Note: the PDK is modified. The flow below ran on ASAP7 with modified .lib files, in which the cells' delays, pin capacitances and power were randomly rescaled. The results are therefore not those of the original ASAP7. The other PDK files (.lef, .gds, wire RC) are unchanged.

==> config.mk <==
export PLATFORM = asap7
export DESIGN_NAME = weight_update1
export DESIGN_NICKNAME = d
export VERILOG_FILES = /design/src/rtl/weight_update1.sv
export SDC_FILE = /design/constraint.sdc
export NUM_CORES = 1
export LEC_CHECK = 0
export BUFFER_PORTS_ARGS = -buffer_cell BUFx4_ASAP7_75t_R
export CAP_MARGIN = 25
export CORE_ASPECT_RATIO = 1.2
export CORE_MARGIN = 2.5
export CORE_UTILIZATION = 46
export CORNER = TC
export CTS_BUF_LIST = BUFx4_ASAP7_75t_R
export DETAILED_ROUTE_END_ITERATION = 8
export PLACE_DENSITY_LB_ADDON = 0.12
export SETUP_SLACK_MARGIN = 50.0
export SYNTH_ARGS = -nofsm -noshare
export SYNTH_HDL_FRONTEND = slang
export SYNTH_SLANG_ARGS = --single-unit
export TC_NLDM_LIB_FILES = /design/modified/asap7sc7p5t_AO_RVT_TT_nldm_211120.lib /design/modified/asap7sc7p5t_INVBUF_RVT_TT_nldm_220122.lib /design/modified/asap7sc7p5t_OA_RVT_TT_nldm_211120.lib /design/modified/asap7sc7p5t_SIMPLE_RVT_TT_nldm_211120.lib /design/modified/asap7sc7p5t_SEQ_RVT_TT_nldm_220123.lib
==> constraint.sdc <==
# times in ps, capacitances in fF
create_clock -name clk -period 340 [get_ports clk]
set_input_delay 17 -clock clk [delete_from_list [all_inputs] [get_ports clk]]
set_output_delay 17 -clock clk [all_outputs]
set_load 2 [all_outputs]
==> src/rtl/weight_update1.sv <==
// rtl/weight_update1.sv - layer-1 weight/bias read-modify-write for one hidden neuron per start.
// Define WEIGHT_UPDATE1_SAT_EN for a saturating update; otherwise the update wraps.
module weight_update1 #(
  parameter int NWBITS     = 16,
  parameter int NPIXEL     = 784,
  parameter int NHIDDEN    = 64,
  parameter int COUNT_BIT1 = 10,
  parameter int NIDX_BITS  = 6,
  parameter int ADDR_BITS  = 16
) (
  input  logic                 clk,
  input  logic                 reset_b,
  input  logic                 start_state6,
  input  logic [NIDX_BITS-1:0] neuron_idx,
  input  logic [NWBITS-1:0]    delta_weight,
  input  logic [NWBITS-1:0]    delta_bias,
  input  logic [NWBITS-1:0]    bias_rd_data,
  output logic                 w_rd_en,
  output logic [ADDR_BITS-1:0] w_rd_addr,
  input  logic [NWBITS-1:0]    w_rd_data,
  output logic                 w_wr_en,
  output logic [ADDR_BITS-1:0] w_wr_addr,
  output logic [NWBITS-1:0]    w_wr_data,
  output logic                 bias_wr_en,
  output logic [NWBITS-1:0]    bias_wr_data,
  output logic                 busy,
  output logic                 done
);

  if (ADDR_BITS < $clog2(NHIDDEN * NPIXEL)) begin : g_bad_cfg
    $error("weight_update1: ADDR_BITS too narrow for NHIDDEN*NPIXEL");
  end

  typedef enum logic [1:0] {IDLE, READ, DRAIN} state_t;

  state_t                state, next_state;
  logic [COUNT_BIT1-1:0] rd_cnt;
  logic                  drain_cnt;
  logic [ADDR_BITS-1:0]  base;
  logic [ADDR_BITS-1:0]  start_base;
  logic                  p1_v;
  logic [ADDR_BITS-1:0]  p1_addr;
  logic                  rd_last;

  function automatic logic [NWBITS-1:0] upd(input logic [NWBITS-1:0] w,
                                            input logic [NWBITS-1:0] d);
`ifdef WEIGHT_UPDATE1_SAT_EN
    logic [NWBITS:0] diff;
    diff = {w[NWBITS-1], w} - {d[NWBITS-1], d};
    if (diff[NWBITS] != diff[NWBITS-1])
      upd = diff[NWBITS] ? {1'b1, {(NWBITS-1){1'b0}}} : {1'b0, {(NWBITS-1){1'b1}}};
    else
      upd = diff[NWBITS-1:0];
`else
    upd = w - d;
`endif
  endfunction

  assign start_base = ADDR_BITS'(neuron_idx) * ADDR_BITS'(NPIXEL);
  assign rd_last    = (state == READ) && (rd_cnt == COUNT_BIT1'(NPIXEL));

  always_ff @(posedge clk or negedge reset_b) begin
    if (!reset_b) state <= IDLE;
    else          state <= next_state;
  end

  always_comb begin
    next_state = state;
    case (state)
      IDLE:    if (start_state6) next_state = READ;
      READ:    if (rd_last)      next_state = DRAIN;
      DRAIN:   if (drain_cnt)    next_state = IDLE;
      default:                   next_state = IDLE;
    endcase
  end

  // Write side trails the read side by two edges: one for the RAM's read latency, one to register the result.
  always_ff @(posedge clk or negedge reset_b) begin
    if (!reset_b) begin
      rd_cnt       <= '0;
      drain_cnt    <= 1'b0;
      base         <= '0;
      p1_v         <= 1'b0;
      p1_addr      <= '0;
      w_rd_en      <= 1'b0;
      w_rd_addr    <= '0;
      w_wr_en      <= 1'b0;
      w_wr_addr    <= '0;
      w_wr_data    <= '0;
      bias_wr_en   <= 1'b0;
      bias_wr_data <= '0;
      busy         <= 1'b0;
      done         <= 1'b0;
    end else begin
      bias_wr_en <= 1'b0;
      done       <= 1'b0;
      p1_v       <= w_rd_en;
      p1_addr    <= w_rd_addr;
      w_wr_en    <= p1_v;
      if (p1_v) begin
        w_wr_addr <= p1_addr;
        w_wr_data <= upd(w_rd_data, delta_weight);
      end
      case (state)
        IDLE: begin
          if (start_state6) begin
            base      <= start_base;
            w_rd_en   <= 1'b1;
            w_rd_addr <= start_base;
            rd_cnt    <= COUNT_BIT1'(1);
            drain_cnt <= 1'b0;
            busy      <= 1'b1;
          end
        end
        READ: begin
          if (rd_cnt == COUNT_BIT1'(1)) begin
            bias_wr_en   <= 1'b1;
            bias_wr_data <= upd(bias_rd_data, delta_bias);
          end
          if (rd_last) begin
            w_rd_en <= 1'b0;
          end else begin
            w_rd_addr <= base + ADDR_BITS'(rd_cnt);
            rd_cnt    <= rd_cnt + COUNT_BIT1'(1);
          end
        end
        DRAIN: begin
          drain_cnt <= 1'b1;
          if (!drain_cnt) done <= 1'b1;
          else            busy <= 1'b0;
        end
        default: ;
      endcase
    end
  end

endmodule

==> asap7_excerpts/config.mk <==
# Excerpt of asap7/config.mk
# A value set with ?= is a default, which the design's own settings replace.
export DONT_USE_CELLS          = *x1p*_ASAP7* *xp*_ASAP7*
export DONT_USE_CELLS          += SDF* ICG*
export IO_PLACER_H             ?= M4
export IO_PLACER_V             ?= M5
export MIN_ROUTING_LAYER       ?= M2
export MIN_CLK_ROUTING_LAYER   ?= M4
export MAX_ROUTING_LAYER       ?= M7
==> asap7_excerpts/tech.lef <==
# Excerpt of asap7/lef/asap7_tech_1x_201209.lef
LAYER M1
  TYPE ROUTING ;
  DIRECTION VERTICAL ;
  PITCH 0.036 ;
  WIDTH 0.018 ;
END M1
LAYER M2
  TYPE ROUTING ;
  DIRECTION HORIZONTAL ;
  WIDTH 0.018 ;
  PITCH 0.045 0.036 ;
END M2
LAYER M3
  TYPE ROUTING ;
  DIRECTION VERTICAL ;
  PITCH 0.036 ;
  WIDTH 0.018 ;
END M3
LAYER M4
  TYPE ROUTING ;
  DIRECTION HORIZONTAL ;
  PITCH 0.048 ;
  WIDTH 0.024 ;
END M4
LAYER M5
  TYPE ROUTING ;
  DIRECTION VERTICAL ;
  PITCH 0.048 ;
  WIDTH 0.024 ;
END M5
LAYER M6
  TYPE ROUTING ;
  DIRECTION HORIZONTAL ;
  PITCH 0.064 ;
  WIDTH 0.032 ;
END M6
LAYER M7
  TYPE ROUTING ;
  DIRECTION VERTICAL ;
  PITCH 0.064 ;
  WIDTH 0.032 ;
  TYPE ROUTING ;
  DIRECTION VERTICAL ;
END M7
# Excerpt of asap7/lef/asap7sc7p5t_28_R_1x_220121a.lef
SITE asap7sc7p5t
  CLASS CORE ;
  SIZE 0.054 BY 0.270 ;
END asap7sc7p5t
==> asap7_excerpts/setRC.tcl <==
# Excerpt of asap7/setRC.tcl
# kohm/um and fF/um, for estimates until the routed wires are extracted.
set_layer_rc -layer M2 -resistance 4.62311E-02 -capacitance 1.84542E-01
set_layer_rc -layer M3 -resistance 3.63251E-02 -capacitance 1.53955E-01
set_layer_rc -layer M4 -resistance 2.03083E-02 -capacitance 1.89434E-01
set_layer_rc -layer M5 -resistance 1.93005E-02 -capacitance 1.71593E-01
set_layer_rc -layer M6 -resistance 1.18619E-02 -capacitance 1.76146E-01
set_layer_rc -layer M7 -resistance 1.25311E-02 -capacitance 1.47030E-01
set_wire_rc -signal -resistance 3.23151E-02 -capacitance 1.73323E-01
set_wire_rc -clock -resistance 5.13971E-02 -capacitance 1.44549E-01
==> asap7_excerpts/modified/cells.lib <==
/* Modified .lib (not the original ASAP7 values) */
/* Excerpt of the modified library that the flow read. Cells: for some kinds of gate, the type with
   the most total area after synthesis (run 1). It also covers part of the worst setup path after
   synthesis (run 1). Delay tables are given for some arcs of that path, cut to the rows and columns
   near its slews and loads. Further tables are examples, with their first few index points only.
   Units and nominal conditions, the same in each file, are given once. Other cells, attributes and
   tables are omitted. */
/* /design/modified/asap7sc7p5t_AO_RVT_TT_nldm_211120.lib (modified) */
library (asap7sc7p5t_AO_RVT_TT_nldm_211120) {
  delay_model : table_lookup;
  capacitive_load_unit (1,ff);
  leakage_power_unit : "1pW";
  time_unit : "1ps";
  voltage_unit : "1V";
  input_threshold_pct_fall : 50;
  input_threshold_pct_rise : 50;
  nom_voltage : 0.7;
  output_threshold_pct_fall : 50;
  output_threshold_pct_rise : 50;
  slew_lower_threshold_pct_fall : 10;
  slew_lower_threshold_pct_rise : 10;
  slew_upper_threshold_pct_fall : 90;
  slew_upper_threshold_pct_rise : 90;
  lu_table_template (delay_template_7x7_x1) {
    variable_1 : input_net_transition;
    variable_2 : total_output_net_capacitance;
  }
  power_lut_template (power_template_7x7_x1) {
    variable_1 : input_transition_time;
    variable_2 : total_output_net_capacitance;
  }
  cell (AO21x1_ASAP7_75t_R) {
    area : 0.08748;
    leakage_power () {
      value : 143.173;
    }
    pin (Y) {
      direction : output;
      function : "(A1 * A2) + (B)";
      timing () {
        related_pin : "A1";
        timing_sense : positive_unate;
        timing_type : combinational;
        cell_rise (delay_template_7x7_x1) {
          index_1 ("5, 10, 20");
          index_2 ("0.72, 1.44");
          values ( \
            "12.4531, 14.8973", \
            "13.2806, 15.7236", \
            "14.8005, 17.2461" \
          );
        }
      }
      internal_power () {
        related_pin : "B";
        when : "(!A1 * !A2)";
        rise_power (power_template_7x7_x1) {
          index_1 ("5, 10");
          index_2 ("0.72, 1.44, 2.88");
          values ( \
            "0.161715, 0.168202, 0.173512", \
            "0.155059, 0.161179, 0.166685" \
          );
        }
      }
    }
    pin (A1) {
      direction : input;
      capacitance : 0.428139;
    }
    pin (A2) {
      direction : input;
      capacitance : 0.438915;
    }
    pin (B) {
      direction : input;
      capacitance : 0.439467;
    }
  }
}
/* /design/modified/asap7sc7p5t_INVBUF_RVT_TT_nldm_220122.lib (modified) */
library (asap7sc7p5t_INVBUF_RVT_TT_nldm_211120) {
  lu_table_template (delay_template_7x7_x1) {
    variable_1 : input_net_transition;
    variable_2 : total_output_net_capacitance;
  }
  cell (BUFx2_ASAP7_75t_R) {
    area : 0.0729;
    leakage_power () {
      value : 285.13;
    }
    pin (Y) {
      direction : output;
      function : "A";
      timing () {
        related_pin : "A";
        timing_sense : positive_unate;
        timing_type : combinational;
        cell_rise (delay_template_7x7_x1) {
          index_1 ("5, 10, 20");
          index_2 ("1.44, 2.88, 5.76");
          values ( \
            "21.0811, 25.2085, 32.646", \
            "23.294, 27.3347, 34.9085", \
            "27.3155, 31.3834, 38.7882" \
          );
        }
      }
    }
    pin (A) {
      direction : input;
      capacitance : 0.598392;
    }
  }
  cell (INVx1_ASAP7_75t_R) {
    area : 0.04374;
    leakage_power () {
      value : 75.2034;
    }
    pin (Y) {
      direction : output;
      function : "!A";
      timing () {
        related_pin : "A";
        timing_sense : negative_unate;
        timing_type : combinational;
        cell_rise (delay_template_7x7_x1) {
          index_1 ("5, 10");
          index_2 ("0.72, 1.44");
          values ( \
            "6.63086, 9.4476", \
            "8.35139, 11.1513" \
          );
        }
      }
    }
    pin (A) {
      direction : input;
      capacitance : 0.638526;
    }
  }
}
/* /design/modified/asap7sc7p5t_OA_RVT_TT_nldm_211120.lib (modified) */
library (asap7sc7p5t_OA_RVT_TT_nldm_211120) {
  lu_table_template (delay_template_7x7_x1) {
    variable_1 : input_net_transition;
    variable_2 : total_output_net_capacitance;
  }
  cell (OA21x2_ASAP7_75t_R) {
    area : 0.10206;
    leakage_power () {
      value : 417.882;
    }
    pin (Y) {
      direction : output;
      function : "(A1 * B) + (A2 * B)";
      timing () {
        related_pin : "A1";
        timing_sense : positive_unate;
        timing_type : combinational;
        cell_rise (delay_template_7x7_x1) {
          index_1 ("5, 10");
          index_2 ("1.44, 2.88, 5.76");
          values ( \
            "20.4039, 23.9713, 30.1632", \
            "21.8751, 25.4401, 31.6243" \
          );
        }
      }
    }
    pin (A1) {
      direction : input;
      capacitance : 0.432654;
    }
    pin (A2) {
      direction : input;
      capacitance : 0.456215;
    }
    pin (B) {
      direction : input;
      capacitance : 0.44667;
    }
  }
}
/* /design/modified/asap7sc7p5t_SIMPLE_RVT_TT_nldm_211120.lib (modified) */
library (asap7sc7p5t_SIMPLE_RVT_TT_nldm_211120) {
  lu_table_template (delay_template_7x7_x1) {
    variable_1 : input_net_transition;
    variable_2 : total_output_net_capacitance;
  }
  power_lut_template (power_template_7x7_x1) {
    variable_1 : input_transition_time;
    variable_2 : total_output_net_capacitance;
  }
  cell (AND2x2_ASAP7_75t_R) {
    area : 0.08748;
    leakage_power () {
      value : 193.224;
    }
    pin (Y) {
      direction : output;
      function : "(A * B)";
      timing () {
        related_pin : "A";
        timing_sense : positive_unate;
        timing_type : combinational;
        cell_rise (delay_template_7x7_x1) {
          index_1 ("5, 10");
          index_2 ("1.44, 2.88");
          values ( \
            "20.6027, 24.4018", \
            "21.8869, 25.6746" \
          );
        }
      }
    }
    pin (A) {
      direction : input;
      capacitance : 0.396327;
    }
    pin (B) {
      direction : input;
      capacitance : 0.431584;
    }
  }
  cell (MAJx2_ASAP7_75t_R) {
    area : 0.13122;
    leakage_power () {
      value : 371.651;
    }
    pin (Y) {
      direction : output;
      function : "(A * B) + (A * C) + (B * C)";
      timing () {
        related_pin : "A";
        timing_sense : positive_unate;
        timing_type : combinational;
        cell_rise (delay_template_7x7_x1) {
          index_1 ("5, 10");
          index_2 ("1.44, 2.88");
          values ( \
            "24.6413, 29.0139", \
            "26.3187, 30.6826" \
          );
        }
      }
    }
    pin (A) {
      direction : input;
      capacitance : 0.490047;
    }
    pin (B) {
      direction : input;
      capacitance : 0.924722;
    }
    pin (C) {
      direction : input;
      capacitance : 0.786388;
    }
  }
  cell (NAND2x1_ASAP7_75t_R) {
    area : 0.08748;
    leakage_power () {
      value : 135.941;
    }
    pin (Y) {
      direction : output;
      function : "(!A) + (!B)";
      timing () {
        related_pin : "B";
        timing_sense : negative_unate;
        timing_type : combinational;
        cell_rise (delay_template_7x7_x1) {
          index_1 ("10, 20, 40");
          index_2 ("0.72, 1.44");
          values ( \
            "11.7879, 15.2756", \
            "15.4377, 19.4647", \
            "20.62, 26.1143" \
          );
        }
      }
    }
    pin (A) {
      direction : input;
      capacitance : 0.782245;
    }
    pin (B) {
      direction : input;
      capacitance : 0.782361;
    }
  }
  cell (NOR2x1_ASAP7_75t_R) {
    area : 0.08748;
    leakage_power () {
      value : 99.296;
    }
    pin (Y) {
      direction : output;
      function : "(!A * !B)";
      timing () {
        related_pin : "A";
        timing_sense : negative_unate;
        timing_type : combinational;
        cell_rise (delay_template_7x7_x1) {
          index_1 ("5, 10");
          index_2 ("0.72, 1.44");
          values ( \
            "10.6356, 13.8507", \
            "12.3586, 15.5991" \
          );
        }
      }
    }
    pin (A) {
      direction : input;
      capacitance : 0.871183;
    }
    pin (B) {
      direction : input;
      capacitance : 0.884947;
    }
  }
  cell (OR2x2_ASAP7_75t_R) {
    area : 0.08748;
    pin (Y) {
      direction : output;
      function : "(A) + (B)";
      timing () {
        related_pin : "B";
        timing_sense : positive_unate;
        timing_type : combinational;
        cell_fall (delay_template_7x7_x1) {
          index_1 ("20, 40");
          index_2 ("1.44, 2.88");
          values ( \
            "35.5182, 39.9699", \
            "43.2459, 47.7645" \
          );
        }
      }
    }
    pin (A) {
      direction : input;
      capacitance : 0.430709;
    }
    pin (B) {
      direction : input;
      capacitance : 0.442649;
    }
  }
  cell (OR3x1_ASAP7_75t_R) {
    area : 0.08748;
    leakage_power () {
      value : 207.452;
    }
    pin (Y) {
      direction : output;
      function : "(A) + (B) + (C)";
      timing () {
        related_pin : "A";
        timing_sense : positive_unate;
        timing_type : combinational;
        cell_fall (delay_template_7x7_x1) {
          index_1 ("40, 80");
          index_2 ("0.72, 1.44, 2.88, 5.76");
          values ( \
            "45.6665, 50.4351, 58.2061, 71.5718", \
            "56.2852, 61.1671, 69.1578, 83.0231" \
          );
        }
      }
      timing () {
        related_pin : "C";
        timing_sense : positive_unate;
        timing_type : combinational;
        cell_fall (delay_template_7x7_x1) {
          index_1 ("10, 20, 40");
          index_2 ("0.72, 1.44, 2.88, 5.76");
          values ( \
            "37.7962, 42.472, 50.2073, 63.5485", \
            "40.5113, 45.1806, 52.8839, 66.2687", \
            "45.3055, 50.0209, 57.7775, 71.1246" \
          );
        }
      }
    }
    pin (A) {
      direction : input;
      capacitance : 0.502783;
    }
    pin (B) {
      direction : input;
      capacitance : 0.470103;
    }
    pin (C) {
      direction : input;
      capacitance : 0.470346;
    }
  }
  cell (OR4x1_ASAP7_75t_R) {
    area : 0.10206;
    pin (Y) {
      direction : output;
      function : "(A) + (B) + (C) + (D)";
      timing () {
        related_pin : "D";
        timing_sense : positive_unate;
        timing_type : combinational;
        cell_fall (delay_template_7x7_x1) {
          index_1 ("10, 20, 40");
          index_2 ("0.72, 1.44");
          values ( \
            "48.99, 54.2656", \
            "51.4137, 56.7165", \
            "55.8496, 61.1369" \
          );
        }
      }
    }
    pin (A) {
      direction : input;
      capacitance : 0.506749;
    }
    pin (B) {
      direction : input;
      capacitance : 0.469077;
    }
    pin (C) {
      direction : input;
      capacitance : 0.46561;
    }
    pin (D) {
      direction : input;
      capacitance : 0.482147;
    }
  }
  cell (TIEHIx1_ASAP7_75t_R) {
    area : 0.04374;
    leakage_power () {
      value : 1.0785;
    }
    pin (H) {
      direction : output;
      function : "1";
    }
  }
  cell (XNOR2x2_ASAP7_75t_R) {
    area : 0.16038;
    leakage_power () {
      value : 491.997;
    }
    pin (Y) {
      direction : output;
      function : "(A * B) + (!A * !B)";
      timing () {
        related_pin : "A";
        timing_sense : positive_unate;
        timing_type : combinational;
        when : "B";
        cell_rise (delay_template_7x7_x1) {
          index_1 ("5, 10");
          index_2 ("1.44, 2.88");
          values ( \
            "19.6628, 22.9812", \
            "20.6995, 24.0175" \
          );
        }
      }
      internal_power () {
        related_pin : "B";
        when : "!A";
        rise_power (power_template_7x7_x1) {
          index_1 ("5, 10");
          index_2 ("1.44, 2.88");
          values ( \
            "0.484794, 0.492554", \
            "0.480875, 0.488313" \
          );
        }
      }
    }
    pin (A) {
      direction : input;
      capacitance : 0.778124;
    }
    pin (B) {
      direction : input;
      capacitance : 0.752278;
    }
  }
}
/* /design/modified/asap7sc7p5t_SEQ_RVT_TT_nldm_220123.lib (modified) */
library (asap7sc7p5t_SEQ_RVT_TT_nldm_220123) {
  lu_table_template (delay_template_7x7) {
    variable_1 : input_net_transition;
    variable_2 : total_output_net_capacitance;
  }
  power_lut_template (passive_power_template_7x1) {
    variable_1 : input_transition_time;
  }
  cell (DFFASRHQNx1_ASAP7_75t_R) {
    area : 0.37908;
    leakage_power () {
      value : 559.797;
    }
    pin (QN) {
      direction : output;
      function : "IQN";
      timing () {
        related_pin : "CLK";
        timing_sense : non_unate;
        timing_type : rising_edge;
        cell_fall (delay_template_7x7) {
          index_1 ("5, 10");
          index_2 ("2.88, 5.76");
          values ( \
            "72.5934, 87.0969", \
            "74.461, 88.9645" \
          );
        }
      }
    }
    pin (CLK) {
      direction : input;
      capacitance : 0.384206;
      internal_power () {
        when : "(!D * !RESETN * !SETN * !QN)";
        rise_power (passive_power_template_7x1) {
          index_1 ("5, 10, 20");
          values ( \
            "0.312406, 0.309006, 0.303297" \
          );
        }
      }
    }
    pin (D) {
      direction : input;
      capacitance : 0.466194;
    }
    pin (RESETN) {
      direction : input;
      capacitance : 0.614026;
    }
    pin (SETN) {
      direction : input;
      capacitance : 0.895944;
    }
    ff (IQN,IQNN) {
      clear : "!SETN";
      clocked_on : "CLK";
      next_state : "!D";
      preset : "!RESETN";
    }
  }
}
# results with the modified .lib
== Word-level counts from Yosys, hierarchy flattened ==
Cells that the tools add are included.
Word-level totals
  flip-flop bits (word level): 111
  input bits: 73
  logic and storage cells: 60
Operators by class
  $add $sub $neg: 4
  multipliers: 1
  equal/unequal tests: 8
  mux-type cells: 21
  reductions and logical operators: 11
Operator list (count)
  16-bit 2-to-1 mux: 2
  16-bit case mux with 2 select lines: 1
  16-bit subtractor: 2
  10-bit 2-to-1 mux: 2
  10-bit case mux with 2 select lines: 1
  16-bit by 10-bit adder with 16-bit output: 1
  6-bit by 6-bit multiplier with 12-bit output, second input constant: 1
  3-bit AND reduction: 4
  10-bit by 1-bit adder with 10-bit output, second input constant: 1
  10-bit by 1-bit equality test with 1-bit output, second input constant: 1
  10-bit equality test, second input constant: 1
  1-bit 2-to-1 mux: 8
  2-bit inequality test, second input constant: 4
  2-bit 2-to-1 mux: 3
  1-bit case mux with 2 select lines: 3
  2-bit case mux with 3 select lines: 1
  2-bit AND reduction: 3
  2-bit nonzero test: 2
  2-bit by 1-bit equality test with 1-bit output, second input constant: 1
  2-bit equality test, second input constant: 1
  2-bit zero test: 1
  1-bit logical AND: 1

== Logic depth before layout (Yosys ltp) ==
Gate-level depths: netlist (run 1).
  word-level depth: 4
  mapped depth: 12
  gate-level depth less buffers: 10

== Worst setup path before layout (run 1) ==
OpenSTA, ideal clock, no wires.
  path kind: reg-to-reg
  from: register rd_cnt[1]
  to: register rd_cnt[9]
  setup time: 23.9 ps
  arrival time: 343.9 ps
  path slack: -27.8 ps
  stages on the path, launching flop included: 7
  buffers on the path: 0
  clock period less this slack: 367.8 ps
  path through: DFFASRHQNx1 -> OR3x1 -> OR2x2 -> OR3x1 -> OR3x1 -> OR4x1 -> NAND2x1
On the way
  word-level cells in the longest chain between the ends: 4
  elaborated cells on any way between the ends: 7
  classes of those cells: 1 x add/sub; 2 x eq/ne; 2 x mux; 2 x reduce/logical
Ends and longest elaborated chain
  start: declaration: line 37  | logic [COUNT_BIT1-1:0] rd_cnt;
  start signal: assignment: line 124  | rd_cnt <= rd_cnt + COUNT_BIT1'(1);
  parallel branches: the longest is 4 deep, another holds 10-bit by 1-bit adder with 10-bit output
Several ways; the timed one is not identified. The select of a mux whose other input is x is not followed.
A chain may end at the register's enable or synchronous reset.

== Worst setup path in the final report (run 1) ==
  from: register base[4]
  to: register w_rd_addr[10]
On the way
  word-level cells in the longest chain between the ends: 3
Ends and longest elaborated chain
  start: declaration: line 39  | logic [ADDR_BITS-1:0] base;
  start signal: assignment: line 107  | base <= start_base;
  16-bit by 10-bit adder with 16-bit output: line 123  | w_rd_addr <= base + ADDR_BITS'(rd_cnt);
  16-bit 2-to-1 mux: line 120  | if (rd_last) begin
  16-bit case mux with 2 select lines: line 104  | case (state)
  end signal: assignment: line 109  | w_rd_addr <= start_base;
  end signal: assignment: line 123
  end: declaration: line 19  | output logic [ADDR_BITS-1:0] w_rd_addr,
Every way passes these cells. The select of a mux whose other input is x is not followed.

== Use of the excerpt's cells after synthesis (run 1) ==
Cells by type
  DFFASRHQNx1: count 111, area of all instances 42.078 um^2
  XNOR2x2: count 57, area of all instances 9.142 um^2
  AO21x1: count 76, area of all instances 6.648 um^2
  INVx1: count 132, area of all instances 5.774 um^2
  OA21x2: count 56, area of all instances 5.715 um^2
  AND2x2: count 47, area of all instances 4.112 um^2
  NAND2x1: count 44, area of all instances 3.849 um^2
  MAJx2: count 20, area of all instances 2.624 um^2
  NOR2x1: count 21, area of all instances 1.837 um^2
  BUFx2: count 25, area of all instances 1.822 um^2
  OR3x1: count 17, area of all instances 1.487 um^2
  OR2x2: count 14, area of all instances 1.225 um^2
  OR4x1: count 10, area of all instances 1.021 um^2
  TIEHIx1: count 1, area of all instances 0.044 um^2
  other types (24): count 154, area of all instances 20.806 um^2
  total: count 785, area of all instances 108.184 um^2

== Worst setup path after synthesis (run 1), arc by arc ==
OpenSTA, ideal clock, no wires.
Launch
  path kind: reg-to-reg
  launch clock arrival: 0.0 ps
Arcs
  DFFASRHQNx1: timing arc CLK->QN, transitions rise->fall, slew at the input 0.0 ps, fanout 7, load capacitance 4.62 fF, cell delay 79.5 ps, arrival at the output 79.5 ps
  OR3x1: timing arc A->Y, transitions fall->fall, slew at the input 53.1 ps, fanout 3, load capacitance 1.74 fF, cell delay 55.6 ps, arrival at the output 135.0 ps
  OR2x2: timing arc B->Y, transitions fall->fall, slew at the input 25.6 ps, fanout 4, load capacitance 1.85 fF, cell delay 38.9 ps, arrival at the output 174.0 ps
  OR3x1: timing arc C->Y, transitions fall->fall, slew at the input 17.3 ps, fanout 4, load capacitance 2.21 fF, cell delay 48.5 ps, arrival at the output 222.5 ps
  OR3x1: timing arc C->Y, transitions fall->fall, slew at the input 29.0 ps, fanout 4, load capacitance 2.52 fF, cell delay 53.2 ps, arrival at the output 275.7 ps
  OR4x1: timing arc D->Y, transitions fall->fall, slew at the input 32.2 ps, fanout 1, load capacitance 0.78 fF, cell delay 54.6 ps, arrival at the output 330.3 ps
  NAND2x1: timing arc B->Y, transitions fall->rise, slew at the input 19.0 ps, fanout 1, load capacitance 0.47 fF, cell delay 13.7 ps, arrival at the output 343.9 ps
End of the path
  arrival time: 343.9 ps
  data required time: 316.1 ps
  path slack: -27.8 ps

# results with the modified .lib
==> results.txt, run 1 <==
Pleak: 214 nW
First-pass GRT wire length: 3870 um
Synth cell count leaders: INVx1 (132), DFFASRHQNx1 (111), AO21x1 (76), XNOR2x2 (57), OA21x2 (56)
Vias in the first global route: 7651
Wire per inst: 1.86 um
Failing checks: hold timing, setup timing
Clock Skews: 7.69 ps
Die W: 19.0 um
Period utilization: 1.01
Clk Latency, worst-skew pair: 88 ps
CP max FO: 2
Post-layout minimum cycle time: 343 ps
Max rail drop VDD: 4.53 mV
# port buffers: 141
Core area: 229 um2
Vias/cell: 6.24
CTS H-tree depth: 3
Layout net count: 1257
Slew HR: 0.207
Largest net degree at the start of global routing: 112
GPL Wtd Cong: 0.557
Final core utilization: 0.636
Cell Rows: 61
Die H: 21.8 um
Post-Synthesis Cell Area: 108 um2
Area of the multi-input gates: 58.6 um2
Final hold violations: 1
PwrDens: 12500 nW/um2
Req. time, crit path: 412 ps
RSZ-0062 raised after global routing: yes
1st-pass router iterations: 4
Hold_ws: -0.979 ps
Worst slew pin tran: 254 ps
Routed length on M2: 926 um
Aggregate global-route resource usage: 0.0704
Clock Tree Buf Depth: 2
Setup-failing EPs final: 1
WL final: 2430 um
Share of cells above drive strength 1: 0.490
Worst Path Class, Setup: reg -> reg
CP Launch Type: flip-flop
Top_reg_cell synth: DFFASRHQNx1
Register area: 42.1 um2
Fill cells: 1266
Leading area contributor after synthesis: DFFASRHQNx1
Sequential share of the synthesized area: 0.389
Worst Setup End Kind: flip-flop
DR vias: 8160
Residual DRC count: 0
Fin worst setup slack: -2.84 ps
Crit path DAT: 415 ps
Worst Hold Class: in -> async
Max Slew Vio Count: 0
Cells after Synth: 785
Cell Count Post-Placement: 1168
Top-count cell post-synth: INVx1
Routed wl M4: 219 um
Starting Density: 0.471
Area growth syn-to-layout: 34.9%
Synth async-reset ratio: 1.00
Clock sinks: 111
Outcome: complete, but fails checks
Synth warn: 1
CTS tree: done
Starting DRT DRC Count: 173
Root Buffer: BUFx4
Antenna Cells: 0
Largest cells by area after synthesis: DFFASRHQNx1 (39%), XNOR2x2 (8.5%), AO21x1 (6.1%)
Avg Inst Size Synth: 0.138 um2
Worst-path clk slew: 44 ps
Die area: 414 um2
Post-DRT Antenna Nets: 0
DPL Wire Length: 1870 um
Boundary Pins: 142
Register bit total from synthesis: 111
Distinct cells, synth: 38
Max-cap viol count: 0
CTS buffer count: 9
Fin cells: 1307
Highest Clock Rate: 2.92 GHz
Total negative slack: -2.84 ps
Grt total ovfl: 0
Length of routed M3 wiring: 1160 um
Yosys top cell area share: 0.389
-- metrics by stage --
stage	power (mW)	setup WS, ps	area [um2]	hold WS [ps]
after floorplan	1.18	-20.0	114	-5.86
after global placement	1.52	4.51	133	53.8
after detailed placement	1.52	3.10	133	53.9
after CTS	1.82	-5.94	145	0.342
after global routing	1.88	-13.8	146	-0.565
final	1.82	-2.84	146	-0.979
-- power breakdown --
part / switching, mW / internal, mW / leakage (nW)
Clock: 0.142 / 0.105 / 4.15
Combinational: 0.311 / 0.603 / 172
Sequential: 0.0538 / 0.604 / 38.2
-- layer usage --
layer | vias to the layer above | GRT usage | part of all wire
M7 | - | 0 | 0
M2 | 4412 | 0.152 | 0.38
M6 | 2 | 0 | 0
M4 | 95 | 0.0233 | 0.090
M3 | 365 | 0.141 | 0.48
M1 | 3284 | - | -
M5 | 2 | 0.0271 | 0.049
-- repair_timing --
action	4_1_cts	5_1_grt
hold buffers	93	1
gates cloned	2	0
hold endpoints to repair	161	1
pin swaps	14	6
resized for setup	25	4
endpoints found under the setup margin	38	40
setup buffers	22	5
-- sequential cells by signal, summed over array words and instances, names as in the netlist --
signal and count:
bias_wr_data 16, p1_addr 16, w_rd_addr 16, w_wr_addr 16, w_wr_data 16, base 12, rd_cnt 10, state 2
bias_wr_en 1, busy 1, done 1, drain_cnt 1, p1_v 1, w_rd_en 1, w_wr_en 1
-- final timing paths --
check                                   start          endpoint  slack [ps]  cells past startpoint
worst min register to register  w_rd_addr[12]       p1_addr[12]          45                      1
worst max register to register        base[4]     w_rd_addr[10]          -3                      9
max in group asynchronous             reset_b  bias_wr_data[12]         254                      4
min in group clk                neuron_idx[1]           base[5]           3                      4
worst max-delay path                  base[4]     w_rd_addr[10]          -3                      9
worst min-delay path                  reset_b     w_wr_addr[11]          -1                      4
-- cells in the final DEF (no fill, tap or decap), types with 3 or more instances in the layout --
cell         netlist  routed
AND2x2            47      46
OR4x1             10      10
OA211x2           18      18
AND4x1            12      11
DFFASRHQNx1      111     111
XNOR2x2           57      57
NAND2x1           44      43
AND3x1            22      21
OAI22x1            4       4
BUFx2             25      94
AO22x1             4       4
NOR2x1            21      19
INVx1            132     128
AOI21x1           11      11
INVx5              0       3
AO21x1            76      76
OA22x2             6       6
AO31x2             9       9
BUFx3              2      51
BUFx4              0     150
OR3x1             17      17
XOR2x2            15      15
OR2x2             14      13
FAx1               4       4
OAI21x1           17      17
MAJx2             20      20
OA31x2             8       8
AO32x1             4       4
AO221x1            8       8
OA21x2            56      56
BUFx6f             0      13
TIEHIx1            1     111
-- cells by family after synthesis --
| group | share of synthesized area |
|---|---|
| AO/OA/AOI/OAI | 0.238 |
| AND/OR/NAND/NOR | 0.160 |
| buffers and inverters | 0.0735 |
| flip-flops | 0.389 |
| XOR/XNOR | 0.107 |
| adder cells (fa/ha/maj) | 0.0318 |
| other | 0.000404 |
-- area by class of cell --
type	count	area share
Clock buffer	9	0.00629
Clock inverter	7	0.0115
Inverter	133	0.0410
Multi-Input combinational cell	512	0.402
Sequential cell	111	0.288
Tap cell	122	0.0244
Tie cell	111	0.0333
Timing Repair Buffer	301	0.193
Timing Repair inverter	1	0.000699
-- critical path, stage by stage (launching register included) --
cell         delay [ps]
DFFASRHQNx1          83
NOR2x2               20
FAx1                 27
MAJx2                38
MAJx2                34
MAJx2                33
MAJx2                31
XNOR2x2              25
OA211x2              23
AO21x1               11
No activity file was read; power rests on OpenSTA's default activity.
==> run 2: changes to the inputs <==
--- a/config.mk
+++ b/config.mk
@@ -9,7 +9,7 @@
 export CAP_MARGIN = 25
 export CORE_ASPECT_RATIO = 1.2
 export CORE_MARGIN = 2.5
-export CORE_UTILIZATION = 46
+export CORE_UTILIZATION = 25
 export CORNER = TC
 export CTS_BUF_LIST = BUFx4_ASAP7_75t_R
 export DETAILED_ROUTE_END_ITERATION = 8
# results with the modified .lib
==> results.txt, run 2 (synthesis results as in run 1) <==
GPL Wtd Cong: 0.535
Starting DRT DRC Count: 172
Clock sinks: 111
Req. time, crit path: 416 ps
Cell Rows: 83
Sw Pwr: 0.514 mW
Most frequent cells in the layout: BUFx4 (150), INVx1 (128), BUFx2 (114), DFFASRHQNx1 (111), TIEHIx1 (111)
# port buffers: 141
Reg2reg start: rd_cnt[5]
Setup-failing EPs final: 0
Length of routed M3 wiring: 1460 um
Core area: 424 um2
Slew HR: 0.546
Flop-to-flop setup slack: 4 ps
CTS buffer count: 9
Critical Path Source: rd_cnt[5]
Die area: 667 um2
Total negative slack: 0 ps
Delay-heaviest family, CP: adder cells
Share of cells above drive strength 1: 0.498
Boundary Pins: 142
Clock Tree Buf Depth: 2
Max rail drop VDD: 2.66 mV
Post-DRT Antenna Nets: 0
Clock power share: 0.122
Gate power share: 0.518
Period utilization: 0.988
Root Buffer: BUFx4
Crit-path max cell delay: 85 ps
Fin cells: 1373
CTS H-tree depth: 3
Final instance area: 148 um2
Wire per inst: 2.21 um
Worst Hold Class: in -> async
Die W: 24.0 um
Layout net count: 1279
Worst-path clk slew: 40 ps
Final core utilization: 0.348
Clk Latency, worst-skew pair: 90 ps
Final hold violations: 0
DPL Wire Length: 2330 um
Max Slew Vio Count: 0
Power Internal: 1.31 mW
CTS tree: done
Outcome: finished, final reports clean
Vias in the first global route: 7832
Crit path buf inv count: 1
CP cell instances: INVx2, FAx1, MAJx2, MAJx2, MAJx2, MAJx2, XNOR2x2, OA211x2, AO21x1
Starting Density: 0.255
Top Metal Used: M5
RSZ-0062 raised after global routing: yes
Worst Path Class, Setup: reg -> reg
Post-layout minimum cycle time: 336 ps
Aggregate global-route resource usage: 0.0546
R2R depth: 9
Post-Place Setup Slack: 4.98 ps
CP Launch Type: flip-flop
Routed length on M2: 1230 um
Crit path max-delay cell type: DFFASRHQNx1
Vias/cell: 6.16
Worst slew pin tran: 145 ps
Power Total: 1.83 mW
PwrDens: 12400 nW/um2
Antenna Cells: 0
Commonest non-fill, non-tap cell in the layout: BUFx4
DR vias: 8456
Crit path DAT: 412 ps
RR Endpoint: w_rd_addr[10]
Placed Area: 135 um2
Hold_ws: 4.81 ps
Clock Skews: 6.35 ps
CP max FO: 4
First-pass GRT wire length: 4570 um
Residual DRC count: 0
Highest Clock Rate: 2.98 GHz
Max-cap viol count: 0
Cell Count Post-Placement: 1221
1st-pass router iterations: 4
Area growth syn-to-layout: 36.4%
Cell mode on critical path: MAJx2
Die H: 27.8 um
Routed wl M4: 239 um
Grt total ovfl: 0
WL final: 3040 um
Fin worst setup slack: 4.05 ps
Sequential power share: 0.360
Worst Setup End Kind: flip-flop
Sw frac: 0.281
Pleak: 214 nW
Largest net degree at the start of global routing: 33
[run 2: cell count changes in the layout (fill, tap and decap cells not counted), sizes merged]
cell	change
INV	+4
BUF	+22
CKINVDC	-4
[run 2: cell type report]
class | instances | area (um2)
multi-input cells | 512 | 58.8
inverters | 133 | 5.98
fillers | 2122 | 276
tie cells | 111 | 4.86
clock inverters | 7 | 0.598
flip-flops and latches | 111 | 42.1
repair buffers | 323 | 29.3
repair inverters | 1 | 0.117
well taps | 166 | 4.84
clock buffers | 9 | 0.919
[run 2: worst reg2reg max path, stage delays in order, from the launching register on]
cell and delay (ps):
DFFASRHQNx1 85, INVx2 18, FAx1 26, MAJx2 38, MAJx2 34, MAJx2 32, MAJx2 31, XNOR2x2 25
OA211x2 23, AO21x1 11
[run 2: worst max path at each step]
stage	end	depth (start not counted)
after floorplan	w_rd_addr[6]	8
after global placement	w_rd_addr[10]	9
after detailed placement	w_rd_addr[10]	9
after CTS	w_rd_addr[10]	9
after global routing	w_rd_addr[10]	9
final	w_rd_addr[10]	9
[run 2: metal layers]
metal  up-vias  global-route usage
M1        3328                   -
M2        4766               0.118
M3         281               0.111
M4          81              0.0233
M5           0              0.0140
M6           0                   0
M7           -                   0
[run 2: timing repair]
action | CTS | global route
setup buffers | 14 | 6
hold buffers | 112 | 2
cloned | 2 | 0
pin swaps | 14 | 11
endpoints found under the setup margin | 37 | 38
gates resized for setup | 29 | 1
endpoints found under the hold margin | 105 | 2
[run 2: power by group through the flow]
stage	clock, mW	combinational [mW]	sequential [mW]
floorplan	0	0.507	0.676
global placement	0	0.873	0.675
detailed placement	0	0.873	0.675
CTS	0.232	0.956	0.660
global route	0.244	0.997	0.666
finish	0.224	0.947	0.658
==> run 3: changes to the inputs <==
--- a/config.mk
+++ b/config.mk
@@ -7,6 +7,8 @@
 export LEC_CHECK = 0
 export BUFFER_PORTS_ARGS = -buffer_cell BUFx4_ASAP7_75t_R
 export CAP_MARGIN = 25
+export CELL_PAD_IN_SITES_DETAIL_PLACEMENT = 1
+export CELL_PAD_IN_SITES_GLOBAL_PLACEMENT = 1
 export CORE_ASPECT_RATIO = 1.2
 export CORE_MARGIN = 2.5
 export CORE_UTILIZATION = 25
# results with the modified .lib
==> results.txt, run 3 (synthesis results as in run 1) <==
Outcome: finished, final reports clean
Worst Setup End Kind: flip-flop
Grt total ovfl: 0
Vias in the first global route: 8145
Crit path DAT: 410 ps
Post-layout minimum cycle time: 335 ps
Cell Count Post-Placement: 1222
CP Launch Type: flip-flop
Setup-failing EPs final: 0
Post-Place Setup Slack: 7.36 ps
Fin cells: 1370
Cell Rows: 83
Clock Tree Buf Depth: 2
Area growth syn-to-layout: 36.9%
Worst slew pin tran: 241 ps
Clock Skews: 7.65 ps
Post-DRT Antenna Nets: 0
Aggregate global-route resource usage: 0.0545
Length of routed M3 wiring: 1440 um
WL final: 3040 um
GPL Wtd Cong: 0.542
Period utilization: 0.984
Residual DRC count: 0
R2R depth: 9
Routed length on M2: 1250 um
Power Total: 1.81 mW
Req. time, crit path: 415 ps
Most frequent cells in the layout: BUFx4 (150), INVx1 (128), DFFASRHQNx1 (111), TIEHIx1 (111), BUFx2 (109)
Wire per inst: 2.22 um
PwrDens: 12200 nW/um2
Largest net degree at the start of global routing: 49
CP endpoint: w_rd_addr[10]
Highest Clock Rate: 2.99 GHz
Pleak: 219 nW
Max rail drop VDD: 2.97 mV
Vias/cell: 6.15
Antenna Cells: 0
RR Endpoint: w_rd_addr[10]
Slew HR: 0.246
Flop-to-flop setup slack: 5 ps
CTS buffer count: 9
Boundary Pins: 142
DR vias: 8423
Die area: 667 um2
Final hold violations: 0
Layout net count: 1276
CTS H-tree depth: 3
# port buffers: 141
DPL Wire Length: 2360 um
Max-cap viol count: 0
Clk Latency, worst-skew pair: 91 ps
Fill cells: 2527
Reg2reg start: base[4]
Commonest non-fill, non-tap cell in the layout: BUFx4
Starting DRT DRC Count: 168
1st-pass router iterations: 4
Fin worst setup slack: 5.36 ps
Hold_ws: 7.46 ps
Core area: 424 um2
Die W: 24.0 um
Max Slew Vio Count: 0
Worst-path clk slew: 36 ps
Clock sinks: 111
Worst Path Class, Setup: reg -> reg
Routed wl M4: 215 um
Worst Hold Class: in -> reg
Final core utilization: 0.350
CTS tree: done
Root Buffer: BUFx4
RSZ-0062 raised after global routing: yes
First-pass GRT wire length: 4580 um
Share of cells above drive strength 1: 0.498
Die H: 27.8 um
Starting Density: 0.255
CP max FO: 2
Critical Path Source: base[4]
-- run 3: changes by cell type in the layout (fill, tap and decap cells not counted), sizes merged --
cell  previous run  this run
BUF            332       329
-- run 3: stage by stage --
stage / instance area (um2) / TNS [ps]
3_5_place_dp: 135 / 0
4_1_cts: 147 / 0
6_report: 148 / 0
2_1_floorplan: 114 / -53.2
5_1_grt: 148 / -1.91
3_3_place_gp: 135 / 0
-- run 3: cell type report --
class	count	area (um2)	area share
Tap cell	166	4.84	0.0327
Timing Repair Buffer	320	29.9	0.202
Tie cell	111	4.86	0.0328
Inverter	133	6.01	0.0405
Clock inverter	7	0.510	0.00344
Clock buffer	9	0.919	0.00620
Multi-Input combinational cell	512	59.0	0.398
Sequential cell	111	42.1	0.284
Timing Repair inverter	1	0.102	0.000689
-- run 3: how the worst min path moves through the flow --
stage                     start                to  slack, ps  cells after the start
2_1_floorplan           reset_b          base[10]         -6                      0
3_3_place_gp            reset_b          base[13]         52                      1
3_5_place_dp            reset_b          base[11]         54                      1
4_1_cts        bias_rd_data[11]  bias_wr_data[11]        0.3                      5
5_1_grt        delta_weight[15]     w_wr_data[15]        0.3                      5
6_report           w_rd_data[9]      w_wr_data[9]          7                      5
-- run 3: where the power goes --
part / switching, mW / total (mW) / internal [mW] / leakage, nW
Clock: 0.124 / 0.211 / 0.0870 / 3.04
Combinational: 0.326 / 0.941 / 0.615 / 178
Sequential: 0.0533 / 0.658 / 0.604 / 38.2
-- run 3: critical path: stages (launching register included) --
cell and delay [ps]:
DFFASRHQNx1 81, NOR2x2 19, FAx1 27, MAJx2 38, MAJx2 34, MAJx2 32, MAJx2 31, XNOR2x2 25
OA211x2 23, AO21x1 11
-- run 3: repair_timing --
item,4_1_cts,5_1_grt
endpoints found under the hold margin,97,4
setup buffers,19,3
endpoints found under the setup margin,42,42
gates cloned,1,0
pin swaps,18,12
gates resized for setup,29,9
hold buffers,105,4
-- run 3: per-layer routing --
| layer | track usage | vias to the layer above | share of wire |
|---|---|---|---|
| M2 | 0.118 | 4754 | 0.41 |
| M3 | 0.108 | 268 | 0.47 |
| M4 | 0.0238 | 77 | 0.071 |
| M1 | - | 3322 | - |
| M6 | 0 | 0 | 0 |
| M5 | 0.0161 | 2 | 0.042 |
| M7 | 0 | - | 0 |
